$ cat src/rtl/wallace_pkg.sv
// Shared constants and elaboration helpers for the pipelined Wallace-tree multiplier.
package wallace_pkg;

    localparam int DEF_WIDTH  = 8;
    localparam int DEF_TAG_W  = 4;
    localparam int NUM_STAGES = 3;

    // One 3:2 level turns each full triple of rows into two; leftover rows pass through.
    function automatic int next_rows(input int n);
        return 2 * (n / 3) + n % 3;
    endfunction

    function automatic int rows_at(input int n0, input int lvl);
        int n;
        n = n0;
        for (int i = 0; i < lvl; i++) n = next_rows(n);
        return n;
    endfunction

    function automatic int num_levels(input int n0);
        int n;
        int l;
        n = n0;
        l = 0;
        while (n > 2) begin
            n = next_rows(n);
            l++;
        end
        return l;
    endfunction

endpackage

$ cat src/rtl/wallace_csa_row.sv
// Row of full adders (3:2 compressors) across a full product-width word.
module wallace_csa_row #(
    parameter int WIDTH = 16
) (
    input  logic [WIDTH-1:0] x,
    input  logic [WIDTH-1:0] y,
    input  logic [WIDTH-1:0] z,
    output logic [WIDTH-1:0] sum,
    output logic [WIDTH-1:0] carry
);

    assign sum = x ^ y ^ z;

    // Carries are pre-shifted one column up; the top carry lies outside the modular product.
    assign carry = {(x[WIDTH-2:0] & y[WIDTH-2:0]) |
                    (x[WIDTH-2:0] & z[WIDTH-2:0]) |
                    (y[WIDTH-2:0] & z[WIDTH-2:0]), 1'b0};

endmodule

$ cat src/rtl/wallace_mult_pipe.sv
// Three-stage signed/unsigned multiplier: operand register, Wallace reduction to two rows,
// final carry-propagate add. One global advance stalls every stage together.
module wallace_mult_pipe
    import wallace_pkg::*;
#(
    parameter int WIDTH = DEF_WIDTH,
    parameter int TAG_W = DEF_TAG_W
) (
    input  logic               clk,
    input  logic               rst,
    input  logic               in_valid,
    output logic               in_ready,
    input  logic [WIDTH-1:0]   a,
    input  logic [WIDTH-1:0]   b,
    input  logic               is_signed,
    input  logic [TAG_W-1:0]   in_tag,
    output logic               out_valid,
    input  logic               out_ready,
    output logic [2*WIDTH-1:0] product,
    output logic [TAG_W-1:0]   out_tag
);

    localparam int P    = 2 * WIDTH;
    localparam int NR0  = WIDTH + 1;
    localparam int NLEV = num_levels(NR0);
    localparam logic [P-1:0] BW_CONST = (P'(1) << WIDTH) | (P'(1) << (P - 1));

    if (WIDTH < 4 || WIDTH > 32) begin : g_bad_width
        $error("wallace_mult_pipe: WIDTH out of range");
    end
    if (TAG_W < 1 || TAG_W > 16) begin : g_bad_tag
        $error("wallace_mult_pipe: TAG_W out of range");
    end

    logic             advance;
    logic             v1;
    logic             v2;
    logic             v3;
    logic [WIDTH-1:0] a1;
    logic [WIDTH-1:0] b1;
    logic             sgn1;
    logic [TAG_W-1:0] tag1;
    logic [TAG_W-1:0] tag2;
    logic [P-1:0]     sum2;
    logic [P-1:0]     carry2;
    logic [P-1:0]     tree [NLEV+1][NR0];

    assign advance   = !v3 || out_ready;
    assign in_ready  = advance;
    assign out_valid = v3;

    // Baugh-Wooley: in signed mode, invert every partial-product bit pairing exactly one
    // operand MSB, then add 2^WIDTH + 2^(2*WIDTH-1) through an extra constant row.
    for (genvar i = 0; i < WIDTH; i++) begin : g_pp
        localparam logic [WIDTH-1:0] INV = (i == WIDTH - 1) ? {1'b0, {(WIDTH-1){1'b1}}}
                                                            : {1'b1, {(WIDTH-1){1'b0}}};
        logic [WIDTH-1:0] row;
        assign row        = (a1 & {WIDTH{b1[i]}}) ^ (sgn1 ? INV : '0);
        assign tree[0][i] = {{WIDTH{1'b0}}, row} << i;
    end
    assign tree[0][WIDTH] = sgn1 ? BW_CONST : '0;

    for (genvar k = 1; k <= NLEV; k++) begin : g_lvl
        localparam int NP = rows_at(NR0, k - 1);
        localparam int NG = NP / 3;
        localparam int NN = rows_at(NR0, k);
        for (genvar g = 0; g < NG; g++) begin : g_csa
            wallace_csa_row #(.WIDTH(P)) u_row (
                .x    (tree[k-1][3*g]),
                .y    (tree[k-1][3*g+1]),
                .z    (tree[k-1][3*g+2]),
                .sum  (tree[k][2*g]),
                .carry(tree[k][2*g+1])
            );
        end
        for (genvar r = 0; r < NP % 3; r++) begin : g_pass
            assign tree[k][2*NG+r] = tree[k-1][3*NG+r];
        end
        for (genvar u = NN; u < NR0; u++) begin : g_zero
            assign tree[k][u] = '0;
        end
    end

    always_ff @(posedge clk) begin
        if (rst) begin
            v1   <= 1'b0;
            a1   <= '0;
            b1   <= '0;
            sgn1 <= 1'b0;
            tag1 <= '0;
        end else if (advance) begin
            v1   <= in_valid;
            a1   <= a;
            b1   <= b;
            sgn1 <= is_signed;
            tag1 <= in_tag;
        end
    end

    always_ff @(posedge clk) begin
        if (rst) begin
            v2     <= 1'b0;
            sum2   <= '0;
            carry2 <= '0;
            tag2   <= '0;
        end else if (advance) begin
            v2     <= v1;
            sum2   <= tree[NLEV][0];
            carry2 <= tree[NLEV][1];
            tag2   <= tag1;
        end
    end

    always_ff @(posedge clk) begin
        if (rst) begin
            v3      <= 1'b0;
            product <= '0;
            out_tag <= '0;
        end else if (advance) begin
            v3      <= v2;
            product <= sum2 + carry2;
            out_tag <= tag2;
        end
    end

endmodule

$ cat config.mk
export PLATFORM = ihp-sg13g2
export DESIGN_NAME = wallace_mult_pipe
export DESIGN_NICKNAME = d
export VERILOG_FILES = /design/src/rtl/wallace_pkg.sv /design/src/rtl/wallace_csa_row.sv /design/src/rtl/wallace_mult_pipe.sv
export SDC_FILE = /design/constraint.sdc
export NUM_CORES = 1
export LEC_CHECK = 0
export BUFFER_PORTS_ARGS = -buffer_cell sg13g2_buf_2
export CAP_MARGIN = 20
export CORE_MARGIN = 22
export CORE_UTILIZATION = 45
export CTS_BUF_LIST = sg13g2_buf_8
export CTS_CLUSTER_SIZE = 8
export DETAILED_ROUTE_END_ITERATION = 10
export SLEW_MARGIN = 0
export SYNTH_ARGS = -nofsm -noshare
export SYNTH_HDL_FRONTEND = slang
export SYNTH_SLANG_ARGS = --single-unit
$ cat constraint.sdc
create_clock -name clk -period 1.96 [get_ports clk]
set_clock_uncertainty 0.05 [all_clocks]
set_input_delay 0.196 -clock clk [delete_from_list [all_inputs] [get_ports clk]]
set_output_delay 0.196 -clock clk [all_outputs]
set_load 0.03 [all_outputs]
### Word-level counts from Yosys, hierarchy flattened

Cells that the tools add are included.

* bits in registers: 79
* latch bits: 0
* memory bits (writable): 0
* memory bits (read-only): 0
* bits of input ports: 25
* output and inout bits: 22
* logic and storage cells: 83
* memories kept: 0

* add/subtract/negate cells: 1
* multipliers: 0
* div/mod/pow operators: 0
* order comparisons: 0
* eq/ne operators: 0
* shift operators: 0
* muxes and demuxes: 3
* bitwise gates (word level): 65
* reductions and logical operators: 2

Operators by type and width (number)
* $or 15x15->15: 14
* $and 15x15->15: 13
* $xor 16x16->16: 9
* $and 8x8->8: 8
* $xor 8x8->8: 7
* $and 14x15->15: 2
* $add 16x16->16: 1
* $mux 16: 1
* $xor 16x10->16: 1
* $xor 16x13->16: 1
* $xor 14x15->15: 1
* $and 11x13->13: 1
* $and 12x13->13: 1
* $and 11x12->12: 1
* $xor 11x12->12: 1
* $and 8x10->10: 1
* $and 9x10->10: 1
* $and 8x9->9: 1
* $xor 8x9->9: 1
* $mux 8: 1
* $xor 8x7->8: 1
* $mux 7: 1
* $logic_not 1->1: 1
* $logic_or 1x1->1: 1

### Logic depth before layout (Yosys ltp)

Gate-level depths: netlist of run 1.

* word-level depth: 14
* depth in mapped cells: 12
* mapped depth without buffers: 9

### Hierarchy

Synthesis of run 1 repeated with hierarchy kept, for this count alone.

* cells, all modules: 1132
* area total of the unflattened synthesis: 14199.4 sq um

By module, submodules not included
* wallace_mult_pipe: instances 1, cells each 579, area each 8369.7 sq um, seq. area each 3919.1 sq um
* wallace_csa_row: instances 7, cells each 79, area each 832.8 sq um, seq. area each 0.0 sq um

### Worst setup path before layout of run 1

No wires, ideal clock.

* path type: register to register
* start point: register a1[3]
* end point: register sum2[10]
* setup time: 0.131 ns
* arrival time: 1.358 ns
* data required time: 1.779 ns
* slack: 0.421 ns
* stages on the path, launching flop included: 12
* path buffers: 2
* period minus slack after synthesis: 1.539 ns
* cell sequence: dfrbpq_1 > buf_8 > buf_8 > a22oi_1 > o21ai_1 > xor2_1 > xnor2_1 > a21oi_1 > o21ai_1 > xor2_1 > mux2_1 > o21ai_1

* word-level cells in the longest chain between the ends: 12
* elaborated cells on any way between the ends: 36
* classes of those cells: bitwise (36)

RTL lines
* start, declared: RTL line wallace_mult_pipe.sv:39 `logic [WIDTH-1:0] a1;`
* start signal, assigned: RTL line wallace_mult_pipe.sv:87 `a1 <= '0;`
* start signal, assigned: RTL line wallace_mult_pipe.sv:93 `a1 <= a;`
* $and 8x8->8: RTL line wallace_mult_pipe.sv:58 `assign row = (a1 & {WIDTH{b1[i]}}) ^ (sgn1 ? INV : '0);`
* $xor 8x8->8: RTL line wallace_mult_pipe.sv:58
* $and 11x13->13: RTL line wallace_csa_row.sv:16 `(x[WIDTH-2:0] & z[WIDTH-2:0]) |`
* $or 15x15->15: RTL line wallace_csa_row.sv:15 `assign carry = {(x[WIDTH-2:0] & y[WIDTH-2:0]) |`
* $or 15x15->15: RTL line wallace_csa_row.sv:16
* $xor 16x16->16 (2 in a row): RTL line wallace_csa_row.sv:12 `assign sum = x ^ y ^ z;`
* $and 15x15->15: RTL line wallace_csa_row.sv:16
* $or 15x15->15: RTL line wallace_csa_row.sv:15
* $or 15x15->15: RTL line wallace_csa_row.sv:16
* $xor 16x16->16: RTL line wallace_csa_row.sv:12
* $xor 16x16->16 *: RTL line wallace_csa_row.sv:12
* end signal, assigned: RTL line wallace_mult_pipe.sv:108 `sum2 <= tree[NLEV][0];`
* end, declared: RTL line wallace_mult_pipe.sv:44 `logic [P-1:0] sum2;`

Mark *: on every way between the ends. The rest lies on a longest branch, timed or not.
A chain may end at the register's enable or synchronous reset.

### Worst setup path in the final report of run 1

* start point: register b1[1]
* end point: register sum2[8]

* word-level cells in the longest chain between the ends: 13
* elaborated cells on any way between the ends: 24
* classes of those cells: bitwise (24)

RTL lines
* start, declared: RTL line wallace_mult_pipe.sv:40 `logic [WIDTH-1:0] b1;`
* start signal, assigned: RTL line wallace_mult_pipe.sv:88 `b1 <= '0;`
* start signal, assigned: RTL line wallace_mult_pipe.sv:94 `b1 <= b;`
* $and 8x8->8 *: RTL line wallace_mult_pipe.sv:58
* $xor 8x8->8 *: RTL line wallace_mult_pipe.sv:58
* $and 8x9->9: RTL line wallace_csa_row.sv:15
* $or 15x15->15: RTL line wallace_csa_row.sv:15
* $or 15x15->15: RTL line wallace_csa_row.sv:16
* $and 15x15->15: RTL line wallace_csa_row.sv:15
* $or 15x15->15: RTL line wallace_csa_row.sv:15
* $or 15x15->15: RTL line wallace_csa_row.sv:16
* $and 15x15->15: RTL line wallace_csa_row.sv:15
* $or 15x15->15: RTL line wallace_csa_row.sv:15
* $or 15x15->15: RTL line wallace_csa_row.sv:16
* $xor 16x16->16 * (2 in a row): RTL line wallace_csa_row.sv:12

Marks and branches as above.

==> reports/results.ini, run 1 <==
[timing]
slew_violations = 0
worst-slew-pin-transition_ps = 321.0
finalSetupViolations = 0
max_freq_mhz = 567.1
hold_viol = 0
maxSlewHeadroom_pct = 87.20
setup_tns_ps = 0
fin_crit_ps = 1763
fanout_violations = 1
finalCritPeriodShare_pct = 89.97

[route]
drcViolationCount = 0
wl_um = 19470
final_antenna_net_count = 0
drtIter0Drc = 212
vias = 5316
dr.pass1.iters = 4
via_per_inst = 5.561
wl_per_cell_um = 20.36

[floorplanning]
nWellTaps = 0
die-height_um = 197.6
ios = 47
core_um2 = 23150
die_area_um2 = 39060
initial_core_util_pct = 45.88
die_w_um = 197.6
rows = 40

[setup_path]
critPathCapture = sum2[8]
crit_required_ps = 2010
worstPathMaxFanout = 8
arrival_ps = 1820
r2r_end = sum2[8]
r2r-start = b1[1]
ff2ff_path_depth = 10
critPathLaunchType = flop
cp-startpoint = b1[1]
r2r_setup_slack_ps = 200
end_kind = flop
crit_type = reg -> reg

[min_path]
hold_path.class = in -> reg
whs_path_depth = 3

[finish]
diodes = 0
syn_to_final_growth_pct = 12.16
final_core_util_pct = 51.46
seqCellArea_um2 = 3627
drive_above_1_share_pct = 8.577
num-nets-final = 977
multi_input_area_um2 = 6107
nFillCells = 1445

[power_and_ir_drop]
power.switching_uw = 853.4
internal_power_uw = 3073
clockPowerShare_pct = 27.2
p_comb_share_pct = 15.5
p_leak_uw = 0.7381
ir_worst_vdd_mv = 9.262
power_density_nw_per_um2 = 329.7
switching_share_pct = 21.73
seqPwrFrac_pct = 57.3

[yosys]
ys_warn_count = 1
synth_cell_types = 32
syn_avg_cell_area_um2 = 13.48
ys_seq_elements = 74
synth-main-ff-cell = dfrbpq_1
synth_cells = 788
mappedNetlistArea_um2 = 10620
synth.yosys.seq_area_share_pct = 34.13

[flow_run]
cap_violations = 0

[clocking]
numCtsBuffers = 17
cts_buffer_depth = 2
cts_num_sinks = 74
cts_tree = built
cts.htree.levels = 4
clk_root_buffer_cell = buf_8
clk-insertion-delay-late_ps = 240
clkTransAtPathRegs_ps = 30

[grt]
grt_pass1_vias = 5337
grt_max_degree = 17
track_usage_pct = 6.852
overflow = 0
grt_first_pass_wirelength_um = 31520
grt_antenna_before_repair = 0

[status]
outcome = complete, but fails checks
violations = max-fanout violations

[placed_design]
dp.final_hpwl_um = 15580
portBuffers = 46
gp_congestion = 0.5060

[registers in the layout, summed over array words and instances (netlist names), 4 cells and up]
register  flops
product      16
sum2         16
carry2       10
a1            8
b1            8
out_tag       4
tag1          4
tag2          4
[placed cells by master, fill, tap and decap left out, drive strengths merged]
| master | n |
|---|---|
| nand2 | 182 |
| buf | 155 |
| a21oi | 92 |
| xnor2 | 75 |
| tiehi | 74 |
| dfrbpq | 74 |
| o21ai | 61 |
| nor2 | 47 |
| xor2 | 30 |
| inv | 25 |
| nand3 | 21 |
| nor3 | 18 |
| a21o | 15 |
| a22oi | 13 |
| and2 | 12 |
| nand4 | 10 |
| or2 | 9 |
| nor2b | 8 |
| nand2b | 8 |
| a221oi | 8 |
| or3 | 7 |
| and3 | 5 |
| mux2 | 3 |
| nand3b | 2 |
| and4 | 1 |
| nor4 | 1 |
[layer usage]
| metal | up-vias | global-route usage, % | wire, µm | share of wire, % |
|---|---|---|---|---|
| Metal5 | - | 0 | 0 | 0 |
| Metal3 | 64 | 10.44 | 8166 | 42 |
| Metal2 | 2318 | 17.80 | 10840 | 56 |
| Metal1 | 2934 | - | - | - |
| Metal4 | 0 | 0 | 464 | 2.4 |
[cell families (layout without fill, tap and decap cells)]
kind of cell / count (synthesis) / count (layout) / synth area share (%)
and+or+nand+nor: 331 / 331 / 25.28
AOI/OAI and AO/OA: 189 / 189 / 17.28
xor gates and xnor gates: 105 / 105 / 14.35
buffers and inverters: 85 / 180 / 8.371
DFF: 74 / 74 / 34.13
muxes: 3 / 3 / 0.5125
other: 1 / 74 / 0.06833
[timing repair]
item                       4_1_cts  5_1_grt
hold buffers                     0        0
gates resized for setup          0        6
setup endpoints to repair        0       11
setup buffers                    0       10
[stage by stage]
stage                     hold WS, ps  worst slack (ps)  instances  cell area (µm²)  power, µW
after floorplan                 220.1             421.0        861            11150       2745
after global placement          234.2             182.2        923            11390       2861
after detailed placement        231.0             162.0        923            11390       2869
after CTS                       61.87             144.2        946            11820       3956
after global routing            26.56            -5.283        956            11910       4103
final                           78.69             196.6        956            11910       3927
[how the worst min path moves through the flow]
stage / start / endpoint / slack (ps)
after global routing: a[5] / a1[5] / 30
after detailed placement: product[14] / product[14] / 230
after floorplan: v2 / out_valid / 220
after CTS: in_tag[0] / tag1[0] / 60
final: b[3] / b1[3] / 80
after global placement: product[9] / product[9] / 230
[critical path: stages (launching register included)]
cell	delay [ps]
dfrbpq_1	270
buf_2	160
nand2_2	70
and2_1	80
o21ai_1	170
xnor2_1	140
xnor2_1	180
or3_1	150
nand4_1	130
xor2_1	130
a21oi_1	80
[Yosys cell counts (7+ instances only)]
master      n  share of area (%)
nand2_1   178                 12
a21oi_1    92                7.9
xnor2_1    75                 10
dfrbpq_1   74                 34
o21ai_1    61                5.2
nor2_1     47                3.2
buf_1      34                2.3
xor2_1     30                4.1
nand3_1    21                1.8
inv_1      18               0.92
nor3_1     17                1.5
a21o_1     15                1.8
buf_8      14                3.1
a22oi_1    13                1.3
and2_1     12                1.0
buf_2      10               0.85
nand4_1    10                1.0
or2_1       9               0.77
a221oi_1    8                1.1
buf_4       8                1.1
nand2b_1    8               0.68
nor2b_1     8               0.68
or3_1       7               0.84
[power by group through the flow]
stage          clock network, µW  logic, µW  registers (µW)
2_1_floorplan                  0        487            2260
3_3_place_gp                   0        593            2270
3_5_place_dp                   0        599            2270
4_1_cts                     1100        602            2250
5_1_grt                     1160        683            2260
6_report                    1070        608            2250
[layout make-up]
cell class                      instances  share of cell area, %
Sequential cell                        74                  30.44
Timing Repair Buffer                  138                  9.260
Clock buffer                           17                  3.366
Inverter                               19                 0.8833
Clock inverter                          6                 0.2741
Tie cell                               74                  4.508
Multi-Input combinational cell        628                  51.26
No activity file was read; power rests on OpenSTA's default activity.
==> run 2: changes to the inputs <==
--- a/config.mk
+++ b/config.mk
@@ -5,13 +5,13 @@
 export SDC_FILE = /design/constraint.sdc
 export NUM_CORES = 1
 export LEC_CHECK = 0
-export BUFFER_PORTS_ARGS = -buffer_cell sg13g2_buf_2
 export CAP_MARGIN = 20
 export CORE_MARGIN = 22
 export CORE_UTILIZATION = 45
 export CTS_BUF_LIST = sg13g2_buf_8
 export CTS_CLUSTER_SIZE = 8
 export DETAILED_ROUTE_END_ITERATION = 10
+export DONT_BUFFER_PORTS = 1
 export SLEW_MARGIN = 0
 export SYNTH_ARGS = -nofsm -noshare
 export SYNTH_HDL_FRONTEND = slang
==> reports/results.ini, run 2 (synthesis results as in run 1) <==
[status]
outcome = complete, but fails checks
violations = max-fanout violations

[route]
wl_per_cell_um = 22.56  ; +11%
drtIter0Drc = 293  ; +38%
via_per_inst = 5.858  ; +5.3%
drcViolationCount = 0  ; unchanged
wirelength_metal2_um = 11480  ; +5.9%
metal3_length_um = 8500  ; +4.1%
vias = 5430  ; +2.1%
dr.pass1.iters = 4  ; unchanged
final_antenna_net_count = 0  ; unchanged
wl_metal4_um = 934  ; +100%
wl_um = 20910  ; +7.4%

[setup_path]
worstPathMaxFanout = 7  ; -1
crit_required_ps = 2020  ; about the same
arrival_ps = 1890  ; +70 ps
critPathLaunchType = flop
end_kind = flop
crit_type = reg -> reg

[floorplanning]
nWellTaps = 0  ; unchanged
initial_core_util_pct = 45.88  ; unchanged
die_area_um2 = 39060  ; unchanged
die_w_um = 197.6  ; unchanged
core_um2 = 23150  ; unchanged
ios = 47  ; unchanged
die-height_um = 197.6  ; unchanged
rows = 40  ; unchanged

[clocking]
cts_buffer_depth = 2  ; unchanged
cts_num_sinks = 74  ; unchanged
clk_root_buffer_cell = buf_8
cts.htree.levels = 4  ; unchanged
cts_tree = built
clk-insertion-delay-late_ps = 240  ; about the same
numCtsBuffers = 17  ; unchanged
clkTransAtPathRegs_ps = 30  ; about the same

[grt]
track_usage_pct = 7.195  ; +0.34 points
grt_first_pass_wirelength_um = 32620  ; +3.5%
overflow = 0  ; unchanged
grt_pass1_vias = 5232  ; -2.0%
grt_max_degree = 57  ; +40
grt_antenna_before_repair = 0  ; unchanged

[placed_design]
dp.final_hpwl_um = 15700  ; +0.77%
portBuffers = 0  ; -100%
place_ws_ps = 117.7  ; -44.33 ps
gp_congestion = 0.5098  ; +0.75%

[finish]
num-nets-final = 948  ; -3.0%
syn_to_final_growth_pct = 11.46
diodes = 0  ; unchanged
drive_above_1_share_pct = 4.315  ; -4.3 points
biggestRegsByFlops = product: 16 flops, sum2: 16 flops, carry2: 10 flops
mostFrequentLayoutCell = nand2_1
mostFrequentLayoutCells = 177 x nand2_1, 91 x a21oi_1, 77 x buf_1, 75 x xnor2_1, 74 x tiehi

[timing]
fanout_violations = 1  ; unchanged
layout_setup_ws_ps = 133.7  ; -62.91 ps
setup_tns_ps = 0  ; unchanged
hold_viol = 0  ; unchanged
finalSetupViolations = 0  ; unchanged
fin_crit_ps = 1826  ; +62.91 ps
finalCritPeriodShare_pct = 93.18  ; +3.2 points
rsz0062_at_grt = no
max_freq_mhz = 547.5  ; -3.4%
slew_violations = 0  ; unchanged
maxSlewHeadroom_pct = 87.59  ; +0.39 points
worst-slew-pin-transition_ps = 311.3  ; -9.771 ps
holdWs_ps = 31.55  ; -47.14 ps

[power_and_ir_drop]
power_density_nw_per_um2 = 333.1  ; +1.0%
ir_worst_vdd_mv = 5.313  ; -43%
p_leak_uw = 0.7543  ; +2.2%

[flow_run]
cap_violations = 0  ; unchanged

[min_path]
hold_path.class = in -> reg

-- run 2: cell count changes in the layout (fill, tap and decap cells not counted), moves of 2 or more --
cell | previous run | this run
buf_8 | 17 | 19
buf_2 | 56 | 10
dlygate4sd3_1 | 0 | 20
buf_1 | 82 | 77
-- run 2: path summary, 6_finish.rpt --
path                             from   endpoint  slack, ps  cells after the start
worst min register to register     v2  out_valid        240                      2
worst max-delay path            a1[2]    sum2[9]        130                     11
worst max register to register  a1[2]    sum2[9]        130                     11
worst min-delay path             b[2]      b1[2]         30                      2
-- run 2: repair_timing --
item                                   in CTS  in global routing
hold buffers                                5                 15
setup endpoints to repair                   0                 11
resized for setup                           0                 11
endpoints found under the hold margin      56                 15
setup buffers                               0                  9
-- run 2: metrics by stage --
| step | utilization (%) | std cells | cell area, µm² | total power (µW) |
|---|---|---|---|---|
| 6_report | 51.14 | 927 | 11840 | 3943 |
| 5_1_grt | 51.14 | 927 | 11840 | 4114 |
| 4_1_cts | 49.33 | 893 | 11420 | 3940 |
| 3_5_place_dp | 47.10 | 865 | 10900 | 2829 |
| 3_3_place_gp | 47.10 | 865 | 10900 | 2808 |
| 2_1_floorplan | - | 861 | 11150 | 2745 |
-- run 2: final cells by class --
type | instances | area [µm²]
tie | 74 | 537.1
fill | 1379 | 11310
clock inverter | 6 | 32.66
clock buffer | 17 | 401.0
inverter | 19 | 105.2
timing repair buffer | 109 | 1023
multi-input combinational | 628 | 6111
sequential | 74 | 3629
-- run 2: routing by layer --
layer	up-vias	global-route usage, %	share of wire (%)
Metal1	2881	-	-
Metal2	2389	18.47	55
Metal3	160	10.80	41
Metal4	0	0.4240	4.5
Metal5	-	0	0
-- run 2: power breakdown --
group	switching [µW]	internal, µW	total, µW
clock	428	640	1070
sequential	107	2180	2290
combinational	333	255	588
-- run 2: worst max-delay path, cell delays in order, from the launching register on --
cell and delay, ps:
dfrbpq_2 240, buf_1 130, or3_1 110, a21oi_1 80
a221oi_1 200, xor2_1 230, buf_1 110, nand3_1 70
o21ai_1 130, xor2_1 180, and3_1 140, nor3_1 40
==> run 3: changes to the inputs <==
--- a/config.mk
+++ b/config.mk
@@ -6,12 +6,12 @@
 export NUM_CORES = 1
 export LEC_CHECK = 0
 export CAP_MARGIN = 20
-export CORE_MARGIN = 22
 export CORE_UTILIZATION = 45
 export CTS_BUF_LIST = sg13g2_buf_8
 export CTS_CLUSTER_SIZE = 8
 export DETAILED_ROUTE_END_ITERATION = 10
 export DONT_BUFFER_PORTS = 1
+export PLACE_DENSITY = 0.59
 export SLEW_MARGIN = 0
 export SYNTH_ARGS = -nofsm -noshare
 export SYNTH_HDL_FRONTEND = slang
==> reports/results.ini, run 3 (synthesis results as in run 1) <==
[placed_design]
portBuffers = 0  ; unchanged
dpl.cell_count = 869  ; +0.46%
placed_area_um2 = 10920  ; about the same
dp.final_hpwl_um = 15810  ; +0.74%
gp_congestion = 0.5105  ; +0.14%

[finish]
syn_to_final_growth_pct = 10.49
drive_above_1_share_pct = 4.117  ; -0.20 points
biggestRegsByFlops = product: 16 flops, sum2: 16 flops, carry2: 10 flops
nFillCells = 1401  ; +1.6%
num-nets-final = 944  ; -0.42%
mostFrequentLayoutCell = nand2_1
finalInstanceArea_um2 = 11740  ; -0.87%
seqCellArea_um2 = 3629  ; unchanged
multi_input_area_um2 = 6115  ; about the same
final_core_util_pct = 50.69  ; -0.45 points
diodes = 0  ; unchanged
mostFrequentLayoutCells = 177 x nand2_1, 91 x a21oi_1, 80 x buf_1, 75 x xnor2_1, 74 x tiehi
instances_no_fill = 923  ; -0.43%

[route]
wirelength_metal2_um = 11990  ; +4.5%
metal3_length_um = 8498  ; about the same
top_layer = Metal4
wl_per_cell_um = 22.58  ; about the same
via_per_inst = 5.743  ; -2.0%
drtIter0Drc = 303  ; +3.4%
final_antenna_net_count = 0  ; unchanged
vias = 5301  ; -2.4%
drcViolationCount = 0  ; unchanged
dr.pass1.iters = 5  ; +1
wl_um = 20840  ; -0.34%
wl_metal4_um = 350  ; -63%

[setup_path]
end_kind = flop
worst-path-buf-inv = 4  ; +2
critPathSlowestCell = dfrbpq_1
r2r_setup_slack_ps = 90  ; -40 ps
arrival_ps = 1930  ; +40 ps
crit_family = compound AO/OA/AOI/OAI gates
critPathMaxStageDelay_ps = 220  ; -20 ps
crit_required_ps = 2020  ; about the same
critPathLaunchType = flop
r2r_end = carry2[10]
crit_type = reg -> reg
ff2ff_path_depth = 13  ; +2
worstPathMaxFanout = 7  ; unchanged
r2r-start = a1[2]
cp_cell_sequence = buf_1 -> nand2_1 -> xor2_1 -> xnor2_1 -> o21ai_1 -> buf_1 -> a21oi_1 -> o21ai_1 -> buf_2 -> buf_1 -> nand2_1 -> a21oi_1 -> a21oi_1

[clocking]
clk_root_buffer_cell = buf_8
cts_num_sinks = 74  ; unchanged
cts_buffer_depth = 2  ; unchanged
cts.htree.levels = 4  ; unchanged
numCtsBuffers = 17  ; unchanged
clkTransAtPathRegs_ps = 30  ; about the same
clk-insertion-delay-late_ps = 240  ; about the same
cts_tree = built

[timing]
hold_viol = 0  ; unchanged
max_freq_mhz = 534.5  ; -2.4%
holdWs_ps = 23.87  ; -7.678 ps
setup_tns_ps = 0  ; unchanged
slew_violations = 0  ; unchanged
finalCritPeriodShare_pct = 95.46  ; +2.3 points
fin_crit_ps = 1871  ; +44.66 ps
worst-slew-pin-transition_ps = 309.8  ; -1.439 ps
fanout_violations = 1  ; unchanged
finalSetupViolations = 0  ; unchanged
maxSlewHeadroom_pct = 87.64  ; about the same

[min_path]
whs_endpoint = b1[3]
hold_path.class = in -> reg
whs_path_depth = 2  ; unchanged
min_from = b[3]

[status]
violations = max-fanout violations
outcome = complete, but fails checks

[grt]
grt_antenna_before_repair = 0  ; unchanged
grt_first_pass_wirelength_um = 32700  ; +0.22%
grt_max_degree = 37  ; -35%
track_usage_pct = 7.881  ; +0.69 points
overflow = 0  ; unchanged
grt_pass1_vias = 5089  ; -2.7%

[floorplanning]
die-height_um = 188.6  ; -4.6%
die_area_um2 = 35580  ; -8.9%
initial_core_util_pct = 45.88  ; unchanged
rows = 40  ; unchanged
core_um2 = 23150  ; unchanged
die_w_um = 188.6  ; -4.6%
nWellTaps = 0  ; unchanged
ios = 47  ; unchanged

[power_and_ir_drop]
power_density_nw_per_um2 = 335.6  ; +0.75%
p_leak_uw = 0.7547  ; about the same
ir_worst_vdd_mv = 9.350  ; +76%

[flow_run]
cap_violations = 0  ; unchanged

[run 3: power breakdown]
part	switching [µW]	internal [µW]
registers	110	2180
logic	325	245
clock network	438	640
total	874	3060
[run 3: per-layer routing]
metal / GRT usage, % / up-vias
Metal4: 0 / 0
Metal2: 21.14 / 2346
Metal5: 0 / -
Metal3: 11.51 / 92
Metal1: - / 2863
[run 3: how the worst max path moves through the flow]
| stage | cells after the start | slack (ps) | from | to |
|---|---|---|---|---|
| after floorplan | 11 | 420 | a1[3] | sum2[10] |
| after global placement | 10 | 140 | b1[5] | sum2[10] |
| after detailed placement | 10 | 130 | a1[2] | sum2[9] |
| after CTS | 10 | 110 | b1[1] | sum2[5] |
| after global routing | 13 | -50 | a1[2] | carry2[10] |
| final | 13 | 90 | a1[2] | carry2[10] |
[run 3: area by class of cell]
class	instances	share of cell area, %
tie cells	74	4.576
flip-flops and latches	74	30.92
multi-input cells	628	52.10
clock buffers	17	3.417
inverters	19	0.8967
clock inverters	6	0.2783
repair buffers	105	7.808
[run 3: repair_timing]
item | in CTS | in global routing
setup buffers | 0 | 8
gates resized for setup | 0 | 6
endpoints found under the hold margin | 36 | 12
hold buffers | 3 | 12
endpoints found under the setup margin | 0 | 13
[run 3: through the flow]
step | total power [µW] | worst slack [ps]
floorplan | 2745 | 421.0
global placement | 2813 | 140.5
detailed placement | 2829 | 127.4
CTS | 3937 | 113.8
global route | 4107 | -52.17
finish | 3938 | 89.02
